## src/rtl/sobel_frame_ctrl_if.sv

```systemverilog
// sobel_frame_ctrl_if: camera-side capture signals and processor-side pixel stream
interface sobel_frame_ctrl_if;
  logic        cam_vsync;
  logic        cam_href;
  logic [15:0] cam_pixel;
  logic        proc_vsync;
  logic        proc_href;
  logic [15:0] proc_pixel;
  logic        proc_sobel_enable;
  logic        proc_pixel_valid;
  modport master (
    input  cam_vsync, cam_href, cam_pixel, proc_pixel_valid,
    output proc_vsync, proc_href, proc_pixel, proc_sobel_enable
  );
  modport slave (
    output cam_vsync, cam_href, cam_pixel, proc_pixel_valid,
    input  proc_vsync, proc_href, proc_pixel, proc_sobel_enable
  );
endinterface

```

## src/rtl/sobel_frame_ctrl.sv

```systemverilog
// sobel_frame_ctrl: frame sequencer for sobel_processor; SOBEL_CTRL_TIMEOUT_EN enables the href watchdog
module sobel_frame_ctrl #(
  parameter int IMG_WIDTH      = 640,
  parameter int IMG_HEIGHT     = 480,
  parameter int DRAIN_CYCLES   = 64,
  parameter int TIMEOUT_CYCLES = 4096
) (
  input  logic               clk,
  input  logic               rst_n,
  sobel_frame_ctrl_if.master bus,
  input  logic               run,
  input  logic               sobel_req,
  output logic               busy,
  output logic               frame_done,
  output logic               frame_err,
  output logic [3:0]         err_flags,
  output logic [19:0]        out_count,
  output logic [15:0]        frame_cnt
);
  typedef enum logic [1:0] {IDLE, FRAME, DRAIN, DONE} state_t;
  localparam logic [15:0] W   = 16'(IMG_WIDTH);
  localparam logic [15:0] H   = 16'(IMG_HEIGHT);
  localparam logic [15:0] DC  = 16'(DRAIN_CYCLES);
  localparam logic [19:0] EXP = 20'((IMG_HEIGHT - 2) * (IMG_WIDTH - 1));
  state_t      state_q, state_d;
  logic        vs_q, vs_p_q, hr_q, hr_p_q, vs_rise, hr_fall, fin, chk;
  logic [15:0] col_q, col_d, row_q, row_d, quiet_q, quiet_d;
  logic [19:0] cnt_q, cnt_d, oc_q, oc_d;
  logic [1:0]  flg_q, flg_d;
  logic        vsync_q, vsync_d, href_q, href_d, en_q, en_d, done_q, done_d, ferr_q, ferr_d;
  logic [15:0] pixel_q, pixel_d, fc_q, fc_d;
  logic [3:0]  err_q, err_d;
`ifdef SOBEL_CTRL_TIMEOUT_EN
  logic [31:0] to_q, to_d;
  logic        tf_q, tf_d;
`else
  logic        unused_to;
  assign unused_to = ^TIMEOUT_CYCLES;
`endif
  assign vs_rise = vs_q & ~vs_p_q;
  assign hr_fall = hr_p_q & ~hr_q;
  assign busy = state_q == FRAME || state_q == DRAIN;
  assign bus.proc_vsync = vsync_q;
  assign bus.proc_href = href_q;
  assign bus.proc_pixel = pixel_q;
  assign bus.proc_sobel_enable = en_q;
  assign frame_done = done_q;
  assign frame_err = ferr_q;
  assign err_flags = err_q;
  assign out_count = oc_q;
  assign frame_cnt = fc_q;
  always_comb begin
    state_d = state_q;
    col_d = col_q;
    row_d = row_q;
    quiet_d = quiet_q;
    flg_d = flg_q;
    cnt_d = (busy && bus.proc_pixel_valid && cnt_q != '1) ? cnt_q + 20'd1 : cnt_q;
    vsync_d = 1'b0;
    href_d = 1'b0;
    pixel_d = '0;
    en_d = en_q;
    done_d = 1'b0;
    ferr_d = 1'b0;
    err_d = err_q;
    oc_d = oc_q;
    fc_d = fc_q;
    fin = 1'b0;
    chk = 1'b0;
`ifdef SOBEL_CTRL_TIMEOUT_EN
    to_d = to_q;
    tf_d = tf_q;
`endif
    if (state_q == FRAME) begin
      href_d = bus.cam_href && col_q < W && row_q < H;
      pixel_d = href_d ? bus.cam_pixel : '0;
      col_d = hr_fall ? '0 : col_q + {15'd0, bus.cam_href};
      row_d = hr_fall ? row_q + 16'd1 : row_q;
      flg_d[0] = flg_q[0] | (hr_fall && col_q != W);
      flg_d[1] = vs_rise;
      state_d = (hr_fall && row_d == H) ? DRAIN : FRAME;
      quiet_d = '0;
`ifdef SOBEL_CTRL_TIMEOUT_EN
      to_d = bus.cam_href ? '0 : to_q + 32'd1;
      if (to_d == 32'(TIMEOUT_CYCLES)) begin
        tf_d = 1'b1;
        state_d = DRAIN;
      end
`endif
      fin = vs_rise;
    end else if (state_q == DRAIN) begin
      quiet_d = bus.proc_pixel_valid ? '0 : quiet_q + 16'd1;
      state_d = quiet_d == DC ? DONE : DRAIN;
      fin = vs_rise;
      chk = vs_rise;
    end else if (state_q == DONE) begin
      fin = 1'b1;
      chk = 1'b1;
    end
    if (fin) begin
      err_d = {1'b0, chk && cnt_q != EXP, flg_d};
`ifdef SOBEL_CTRL_TIMEOUT_EN
      err_d[3] = tf_d;
`endif
      oc_d = cnt_q;
      done_d = 1'b1;
      ferr_d = |err_d;
      fc_d = fc_q + 16'd1;
      state_d = IDLE;
    end
    if ((state_q == IDLE || fin) && vs_rise && run) begin
      state_d = FRAME;
      en_d = sobel_req;
      col_d = '0;
      row_d = '0;
      quiet_d = '0;
      cnt_d = '0;
      flg_d = '0;
      vsync_d = 1'b1;
`ifdef SOBEL_CTRL_TIMEOUT_EN
      to_d = '0;
      tf_d = 1'b0;
`endif
    end
  end
  always_ff @(posedge clk or negedge rst_n) begin
    if (!rst_n) begin
      state_q <= IDLE;
      {vs_q, vs_p_q, hr_q, hr_p_q} <= '0;
      {col_q, row_q, quiet_q, cnt_q, oc_q, flg_q} <= '0;
      {vsync_q, href_q, en_q, done_q, ferr_q} <= '0;
      {pixel_q, fc_q, err_q} <= '0;
`ifdef SOBEL_CTRL_TIMEOUT_EN
      to_q <= '0;
      tf_q <= 1'b0;
`endif
    end else begin
      state_q <= state_d;
      vs_q <= bus.cam_vsync;
      vs_p_q <= vs_q;
      hr_q <= bus.cam_href;
      hr_p_q <= hr_q;
      col_q <= col_d;
      row_q <= row_d;
      quiet_q <= quiet_d;
      cnt_q <= cnt_d;
      oc_q <= oc_d;
      flg_q <= flg_d;
      vsync_q <= vsync_d;
      href_q <= href_d;
      en_q <= en_d;
      done_q <= done_d;
      ferr_q <= ferr_d;
      pixel_q <= pixel_d;
      fc_q <= fc_d;
      err_q <= err_d;
`ifdef SOBEL_CTRL_TIMEOUT_EN
      to_q <= to_d;
      tf_q <= tf_d;
`endif
    end
  end
endmodule

```

## src/flat_wrapper.sv

```systemverilog
// flat-port wrapper written by rule: the top's interface ports become plain ports
module sobel_frame_ctrl_flat 
#(
  parameter int IMG_WIDTH      = 640,
  parameter int IMG_HEIGHT     = 480,
  parameter int DRAIN_CYCLES   = 64,
  parameter int TIMEOUT_CYCLES = 4096
)
  (clk, rst_n, run, sobel_req, busy, frame_done, frame_err, err_flags, out_count, frame_cnt, bus_cam_vsync, bus_cam_href, bus_cam_pixel, bus_proc_pixel_valid, bus_proc_vsync, bus_proc_href, bus_proc_pixel, bus_proc_sobel_enable);
  sobel_frame_ctrl_if bus_i ();
  input  logic clk;
  input  logic rst_n;
  input  logic run;
  input  logic sobel_req;
  output logic busy;
  output logic frame_done;
  output logic frame_err;
  output logic [3:0] err_flags;
  output logic [19:0] out_count;
  output logic [15:0] frame_cnt;
  input wire logic [$bits(bus_i.cam_vsync)-1:0] bus_cam_vsync;
  input wire logic [$bits(bus_i.cam_href)-1:0] bus_cam_href;
  input wire logic [$bits(bus_i.cam_pixel)-1:0] bus_cam_pixel;
  input wire logic [$bits(bus_i.proc_pixel_valid)-1:0] bus_proc_pixel_valid;
  output wire logic [$bits(bus_i.proc_vsync)-1:0] bus_proc_vsync;
  output wire logic [$bits(bus_i.proc_href)-1:0] bus_proc_href;
  output wire logic [$bits(bus_i.proc_pixel)-1:0] bus_proc_pixel;
  output wire logic [$bits(bus_i.proc_sobel_enable)-1:0] bus_proc_sobel_enable;
  assign bus_i.cam_vsync = bus_cam_vsync;
  assign bus_i.cam_href = bus_cam_href;
  assign bus_i.cam_pixel = bus_cam_pixel;
  assign bus_i.proc_pixel_valid = bus_proc_pixel_valid;
  assign bus_proc_vsync = bus_i.proc_vsync;
  assign bus_proc_href = bus_i.proc_href;
  assign bus_proc_pixel = bus_i.proc_pixel;
  assign bus_proc_sobel_enable = bus_i.proc_sobel_enable;
  sobel_frame_ctrl #(.IMG_WIDTH(IMG_WIDTH), .IMG_HEIGHT(IMG_HEIGHT), .DRAIN_CYCLES(DRAIN_CYCLES), .TIMEOUT_CYCLES(TIMEOUT_CYCLES)) u_core (.clk(clk), .rst_n(rst_n), .bus(bus_i), .run(run), .sobel_req(sobel_req), .busy(busy), .frame_done(frame_done), .frame_err(frame_err), .err_flags(err_flags), .out_count(out_count), .frame_cnt(frame_cnt));
endmodule
```

## config.mk

```make
export PLATFORM = asap7
export DESIGN_NAME = sobel_frame_ctrl_flat
export DESIGN_NICKNAME = d
export VERILOG_FILES = /design/src/rtl/sobel_frame_ctrl_if.sv /design/src/rtl/sobel_frame_ctrl.sv /design/src/flat_wrapper.sv
export SDC_FILE = /design/constraint.sdc
export NUM_CORES = 1
export LEC_CHECK = 0
export BUFFER_PORTS_ARGS = -buffer_cell BUFx3_ASAP7_75t_R
export CAP_MARGIN = 20
export CORE_AREA = 2 2 13.9 16.5
export CORNER = BC
export DETAILED_ROUTE_END_ITERATION = 8
export DIE_AREA = 0 0 15.9 18.5
export PLACE_DENSITY = 0.81
export SETUP_SLACK_MARGIN = 20.0
export SYNTH_ARGS = -nofsm -noshare
export SYNTH_HDL_FRONTEND = slang
export SYNTH_SLANG_ARGS = --single-unit
export TNS_END_PERCENT = 20
```

## constraint.sdc

```tcl
# times in ps, capacitances in fF
create_clock -name clk -period 614 [get_ports clk]
set_input_delay 30.7 -clock clk [delete_from_list [all_inputs] [get_ports clk]]
set_output_delay 30.7 -clock clk [all_outputs]
set_load 1 [all_outputs]
```

==> impl_metrics.ini, run 1 <==
[critical_path]
crit_required_ps = 662
startpoint = u_core.vs_p_q
reg2reg_to = u_core.quiet_q[15]
path_class = flip-flop to flip-flop
timing.reg2reg.setup_slack_ps = 269
crit_family = simple AND/OR/NAND/NOR gates
path_buf_inv = 2
reg2reg_from = u_core.vs_p_q
cp_max_fo = 43
r2r_cells = 7
path_cells = INVx1, OR3x1, INVx1, OR4x1, OR3x1, OAI21x1, OA21x2
crit_path_max_incr_delay_ps = 93
cp_slowest_cell = OR3x1
cp-start-kind = flip-flop
end_kind = flip-flop
arrival_ps = 393

[clock_tree]
clock_path_buffers = 2
cts.sinks = 136
cts_buffers = 17
htreeDepth = 4
cts_tree = built
cts_setup_buffers = 0
root_buffer = BUFx4
path_clk_slew_ps = 11
clock_latency_ps = 63

[drt]
vias = 6579
wl_m2_um = 614
wl_m3_mm = 1.02
routed_via_density = 6.47
drt-wirelength-per-cell_um = 1.80
route.m4.wl_um = 146
ant_nets = 0
postRouteWirelength_mm = 1.83
first_pass_iters = 4
drc_errors = 0
drt_iter0_markers = 197

[grt]
grt_max_degree = 62
grtUsageTotal_pct = 7.70
grt_pass1_vias = 6314
grt_first_pass_wirelength_mm = 2.99
grt_overflow = 0

[min_path]
min_from = bus_cam_pixel[15]
hold_depth = 4
hold_end = u_core.bus.proc_pixel[15]
holdCritPathClass = input port to flip-flop

[die]
dieArea_um2 = 294
die_h_um = 18.5
dieWidth_um = 15.9
io_pins = 85
initial_utilization_pct = 58.2
core-area_um2 = 169
num_rows = 53

[sta]
rsz0062_at_grt = false
max_freq_ghz = 2.90
slew_violations = 0
relSlewSlack_pct = 26.5
finalCritPeriodShare_pct = 56.2
period_minus_slack_ps = 345
setup_viol = 0
tns_ps = 0
hold_viol_final = 0
finClkSkew_ps = 5.12
tightest_slew_ps = 235

[yosys]
syn_avg_cell_area_um2 = 0.152
postSynth.asyncResetShare_pct = 100
ys_types = 29
syn_area_um2 = 98.5
ys_warn_count = 1
syn_inst = 649
ys_ff_latch = 136
synth_ff_type = DFFASRHQNx1
ys_seq_area_share_pct = 52.4

[pwr]
p_leak_nw = 58.4
max-vdd-ir-drop_mv = 2.54
power.total_mw = 1.06
pwr_density_cell_mw_per_mm2 = 8730

[layout]
nets = 922
flow.area_growth_from_synthesis_pct = 22.8
drive_gt1_share_pct = 33.3
postLayoutCoreUtil_pct = 71.4
mostFrequentLayoutCells = 136 x DFFASRHQNx1, 136 x TIEHIx1, 86 x INVx1
num_antenna_cells = 0

[place]
place_congestion = 0.537
numPortBuffers = 83
place_hpwl_mm = 1.31

[run]
drv_cap = 0

[status]
outcome = completed
[metal layers]
| metal | part of all wire [%] | GRT usage, % | vias up |
|---|---|---|---|
| M2 | 34 | 15.8 | 3627 |
| M4 | 8.0 | 2.31 | 70 |
| M1 | - | - | 2527 |
| M5 | 2.7 | 1.93 | 0 |
| M7 | 0 | 0 | - |
| M3 | 56 | 17.2 | 355 |
| M6 | 0 | 0 | 0 |
[worst min-delay path: cells and delay by family]
family,cells,cell delay (ps)
AND/OR/NAND/NOR,1,13
buffers and inverters,3,33
[cells by family after synthesis]
kind of cell,count (synthesis),share of synthesized area (%)
AOI/OAI and AO/OA,114,12.5
xor gates and xnor gates,33,5.38
buffers and inverters,118,6.41
DFF,136,52.4
other,2,0.0888
and+or+nand+nor,246,23.2
[cells in the mapped netlist (2+ instances only)]
cell         instances  share of area (%)
OR2x2               19                1.7
NOR2x1              11               0.98
OR4x1               27                2.8
DFFASRHQNx1        136                 52
OR3x1               46                4.1
AOI21x1              6               0.71
BUFx2               29                2.1
NOR3x1               2               0.33
OR5x1               12                1.4
OA211x2              6               0.71
NAND2x1             37                3.3
AO32x1               3               0.36
XOR2x2              17                2.8
INVx1               86                3.8
OA21x2              36                3.7
BUFx6f               3               0.44
XNOR2x2             16                2.6
OAI22x1              2               0.30
AO21x1              22                2.0
AND2x2              49                4.4
AND4x1              14                1.5
OAI21x1             37                4.4
NAND3x1              3               0.49
AND3x1              25                2.2
[metrics by stage]
step	worst slack [ps]	cells	cell area [um2]	hold slack, ps
global route	256	1017	121	0.947
global placement	276	942	112	32.1
detailed placement	269	943	113	31.9
CTS	265	1016	121	2.33
finish	269	1017	121	2.80
floorplan	360	784	104	13.8
[registers in the layout (all words and copies together) (netlist names), 3 cells and up]
signal,flops
u_core.row_q,16
u_core.col_q,16
u_core.cnt_q,20
u_core.err_flags,3
u_core.frame_cnt,16
u_core.quiet_q,16
u_core.bus.proc_pixel,16
u_core.out_count,20
[power breakdown]
part | total, mW | internal, mW | switching (mW)
Sequential | 0.381 | 0.327 | 0.0546
Clock | 0.349 | 0.219 | 0.130
Combinational | 0.325 | 0.173 | 0.152
[timing repair]
item,CTS,global route
endpoints found under the hold margin,38,2
hold buffers,42,1
resized for setup,0,0
[how the worst max path moves through the flow]
stage	end	slack [ps]	cells past startpoint
4_1_cts	u_core.quiet_q[15]	265	7
3_5_place_dp	u_core.quiet_q[15]	269	7
6_report	u_core.quiet_q[15]	269	7
5_1_grt	u_core.quiet_q[15]	256	7
3_3_place_gp	u_core.quiet_q[15]	276	7
2_1_floorplan	u_core.state_q[0]	360	9
[cell type report]
class	count	area (um2)
fillers	855	48.3
clock inverters	5	0.394
flip-flops and latches	136	51.6
clock buffers	26	4.81
inverters	86	3.76
well taps	106	3.09
repair buffers	128	10.8
multi-input cells	393	40.5
tie cells	137	5.99
(Power assumes the default switching activity.)
==> inputs of run 2 (changes only) <==
- clock period: 614 -> 360 ps (I/O delays scaled with it)
==> impl_metrics.ini, run 2 (synthesis gave the netlist of run 1 again) <==
[status]
outcome = completed

[sta]
rsz0062_at_grt = false
finClkSkew_ps = 3.77
max_freq_ghz = 3.57
slew_violations = 0
setup_viol = 0
relSlewSlack_pct = 48.2
worst_slack_ps = 79.6
tightest_slew_ps = 166
period_minus_slack_ps = 280
hold_viol_final = 0
tns_ps = 0
finalCritPeriodShare_pct = 77.9

[run]
drv_cap = 0

[layout]
instances_no_fill = 1044
nets = 948
drive_gt1_share_pct = 35.2
fillCellCount = 789
num_antenna_cells = 0
flow.area_growth_from_synthesis_pct = 24.4
mostFrequentLayoutCells = 136 x DFFASRHQNx1, 136 x TIEHIx1, 87 x BUFx3

[place]
dp.cells = 946
numPortBuffers = 83
place_hpwl_mm = 1.35
pre_cts_ws_ps = 85.5
place_congestion = 0.565

[pwr]
max-vdd-ir-drop_mv = 4.48
pwr_density_cell_mw_per_mm2 = 14700
p_leak_nw = 59.6

[die]
num_rows = 53
io_pins = 85
die_h_um = 18.5
initial_utilization_pct = 58.2
dieWidth_um = 15.9
dieArea_um2 = 294
core-area_um2 = 169

[min_path]
min_from = bus_cam_pixel[5]
holdCritPathClass = input port to flip-flop
hold_depth = 5
hold_end = u_core.bus.proc_pixel[5]

[critical_path]
reg2reg_from = u_core.quiet_q[0]
path_buf_inv = 0
cp-start-kind = flip-flop
crit_required_ps = 415
path_cells = OR5x1, OR4x1, OR3x1, AND4x1, OR4x1, OA211x2
crit_family = simple AND/OR/NAND/NOR gates
crit_path_max_incr_delay_ps = 60
end_kind = flip-flop
cp_slowest_cell = DFFASRHQNx1
timing.reg2reg.setup_slack_ps = 80
arrival_ps = 335
reg2reg_to = u_core.state_q[0]
path_class = flip-flop to flip-flop
crit_path_frequent_cell = OR4x1
r2r_cells = 6
cp_max_fo = 8

[drt]
ant_nets = 0
first_pass_iters = 4
routed_via_density = 6.54
postRouteWirelength_mm = 1.93
vias = 6827
drt_iter0_markers = 268
drc_errors = 0
drt-wirelength-per-cell_um = 1.85

[grt]
grt_util_m2_pct = 16.2
busiest_layer = M3
grtUsageTotal_pct = 8.07
grt_first_pass_wirelength_mm = 3.13
grtUsagem3_pct = 18.2
use_m4_pct = 2.08
grt_overflow = 0
grt_pass1_vias = 6539
grt_max_degree = 62

[clock_tree]
htreeDepth = 4
cts_tree = built
path_clk_slew_ps = 13
cts_buffers = 17
clock_latency_ps = 62
cts.sinks = 136
clock_path_buffers = 2
post_cts_resized = 0
root_buffer = BUFx4
## run 2: metrics by stage
stage	power, mW	utilization (%)	cell area, um2	hold WS, ps
6_report	1.80	72.4	123	2.13
5_1_grt	1.86	72.4	123	0.728
4_1_cts	1.80	72.3	122	0.991
3_5_place_dp	1.20	66.6	113	19.4
3_3_place_gp	1.19	66.6	113	19.2
2_1_floorplan	1.04	-	104	1.10
## run 2: worst min-delay path, stage by stage
cell and delay (ps):
BUFx2 10, BUFx3 11, BUFx2 12, AND2x2 13, BUFx2 12
## run 2: area by class of cell
class	instances	area (um2)	share of cell area, %
flip-flops and latches	136	51.6	42.1
multi-input cells	393	40.5	33.1
repair buffers	154	12.6	10.3
tie cells	137	5.99	4.89
clock buffers	22	4.26	3.47
inverters	86	3.76	3.07
well taps	106	3.09	2.52
clock inverters	10	0.802	0.654
## run 2: routing by layer
layer / vias up / wire (um)
M1: 2580 / -
M2: 3776 / 616
M3: 391 / 1080
M4: 80 / 158
M5: 0 / 74
M6: 0 / 0
M7: - / 0
## run 2: repair_timing
item | CTS | global route
endpoints found under the setup margin | 0 | 0
hold buffers | 63 | 3
endpoints found under the hold margin | 93 | 10
setup buffers | 0 | 0
## run 2: how the worst max path moves through the flow
stage	from	end	slack, ps	cells past startpoint
floorplan	u_core.quiet_q[0]	u_core.state_q[0]	106	9
global placement	u_core.quiet_q[0]	u_core.state_q[0]	89	6
CTS	u_core.quiet_q[0]	u_core.state_q[0]	82	6
detailed placement	u_core.quiet_q[0]	u_core.state_q[0]	86	6
finish	u_core.quiet_q[0]	u_core.state_q[0]	80	6
global route	u_core.quiet_q[0]	u_core.state_q[0]	76	6
## run 2: where the power goes
group / internal (mW) / switching [mW] / leakage, nW / total (mW)
registers: 0.557 / 0.0917 / 14.3 / 0.649
clock network: 0.342 / 0.236 / 4.58 / 0.578
logic: 0.302 / 0.268 / 40.8 / 0.570
total: 1.20 / 0.596 / 59.6 / 1.80
==> inputs of run 3 (changes only) <==
- clock period: 360 -> 290 ps (I/O delays scaled with it)
==> impl_metrics.ini, run 3 (synthesis gave the netlist of run 1 again) <==
[drt]
drt_iter0_markers = 217
route.m4.wl_um = 157
first_pass_iters = 4
drt-wirelength-per-cell_um = 1.87
routed_via_density = 6.60
vias = 7059
ant_nets = 0
postRouteWirelength_mm = 2.00
drc_errors = 0
wl_m3_mm = 1.14
wl_m2_um = 631

[sta]
finClkSkew_ps = 4.09
hold_viol_final = 0
rsz0062_at_grt = false
tns_ps = 0
finalCritPeriodShare_pct = 89.8
period_minus_slack_ps = 260
tightest_slew_ps = 215
relSlewSlack_pct = 32.9
max_freq_ghz = 3.84
setup_viol = 0
slew_violations = 0
worst_slack_ps = 29.6
whs_ps = 2.63

[pwr]
power.total_mw = 2.24
max-vdd-ir-drop_mv = 5.73
pwr_density_cell_mw_per_mm2 = 17900
p_leak_nw = 61.3

[clock_tree]
clock_path_buffers = 2
root_buffer = BUFx4
cts_tree = built
postCtsHoldBufs = 82
cts.sinks = 136
cts_setup_buffers = 0
post_cts_resized = 0
path_clk_slew_ps = 12
clock_latency_ps = 62
cts_buffers = 17
htreeDepth = 4

[min_path]
holdCritPathClass = input port to asynchronous set/reset pin

[layout]
multiInputGateArea_um2 = 40.5
flow.area_growth_from_synthesis_pct = 27.3
nets = 974
num_antenna_cells = 0
mostFrequentLayoutCells = 136 x DFFASRHQNx1, 136 x TIEHIx1, 95 x BUFx3
regArea_um2 = 51.6
instances_no_fill = 1070
drive_gt1_share_pct = 36.9
fillCellCount = 792

[die]
die_h_um = 18.5
dieWidth_um = 15.9
io_pins = 85
initial_utilization_pct = 58.2
num_rows = 53
dieArea_um2 = 294
core-area_um2 = 169

[critical_path]
path_class = flip-flop to flip-flop
cp_max_fo = 10
cp-start-kind = flip-flop
end_kind = flip-flop
arrival_ps = 308
r2r_cells = 6
crit_required_ps = 337

[grt]
grt_overflow = 0
grtUsageTotal_pct = 8.51
grt_pass1_vias = 6788
grt_first_pass_wirelength_mm = 3.27
grt_max_degree = 57

[run]
drv_cap = 0

[place]
dp.cells = 955
place_congestion = 0.553
numPortBuffers = 83
place_hpwl_mm = 1.36
pre_cts_ws_ps = 33.2

[status]
outcome = completed
## run 3: cell types whose count changed in the layout (fill, tap and decap cells not counted), sizes merged
| cell | delta |
|---|---|
| BUF | +22 |
| CKINVDC | +4 |
## run 3: cell type report
| cell class | instances | share of cell area [%] |
|---|---|---|
| Multi-Input combinational cell | 393 | 32.3 |
| Sequential cell | 136 | 41.1 |
| Clock inverter | 14 | 1.74 |
| Tap cell | 106 | 2.47 |
| Timing Repair Buffer | 180 | 11.7 |
| Clock buffer | 18 | 2.87 |
| Inverter | 86 | 3.00 |
| Tie cell | 137 | 4.78 |
## run 3: per-stage QoR
step	cell area, um2	utilization (%)
after global routing	125	74.1
after detailed placement	114	67.1
after global placement	114	67.1
after CTS	125	74.0
after floorplan	104	-
final	125	74.1
## run 3: final timing paths
kind | start | end | slack, ps
max in group asynchronous | rst_n | u_core.row_q[7] | 202
max | u_core.vs_p_q | u_core.frame_cnt[13] | 30
min reg2reg | u_core.hr_q | u_core.hr_p_q | 35
min | rst_n | u_core.frame_cnt[8] | 3
min in group clk | bus_cam_href | u_core.hr_q | 3
max reg2reg | u_core.vs_p_q | u_core.frame_cnt[13] | 30
## run 3: report_power, final
group	total (mW)	internal (mW)	switching, mW
registers	0.799	0.691	0.108
clock network	0.712	0.383	0.329
logic	0.733	0.390	0.343
total	2.24	1.46	0.780
## run 3: worst max-delay path, stage by stage, from the launching register on
cell and delay (ps):
DFFASRHQNx1 47, INVx1 15, OA31x2 28, OR5x1 48
OR5x1 54, OR4x1 32, XNOR2x2 22
## run 3: per-layer routing
layer  vias up  GRT usage, %  part of all wire [%]
M4          73          2.11                   7.9
M5           0          2.70                   3.5
M1        2632             -                     -
M6           0             0                     0
M2        3949          16.7                    32
M3         405          19.6                    57
M7           -             0                     0
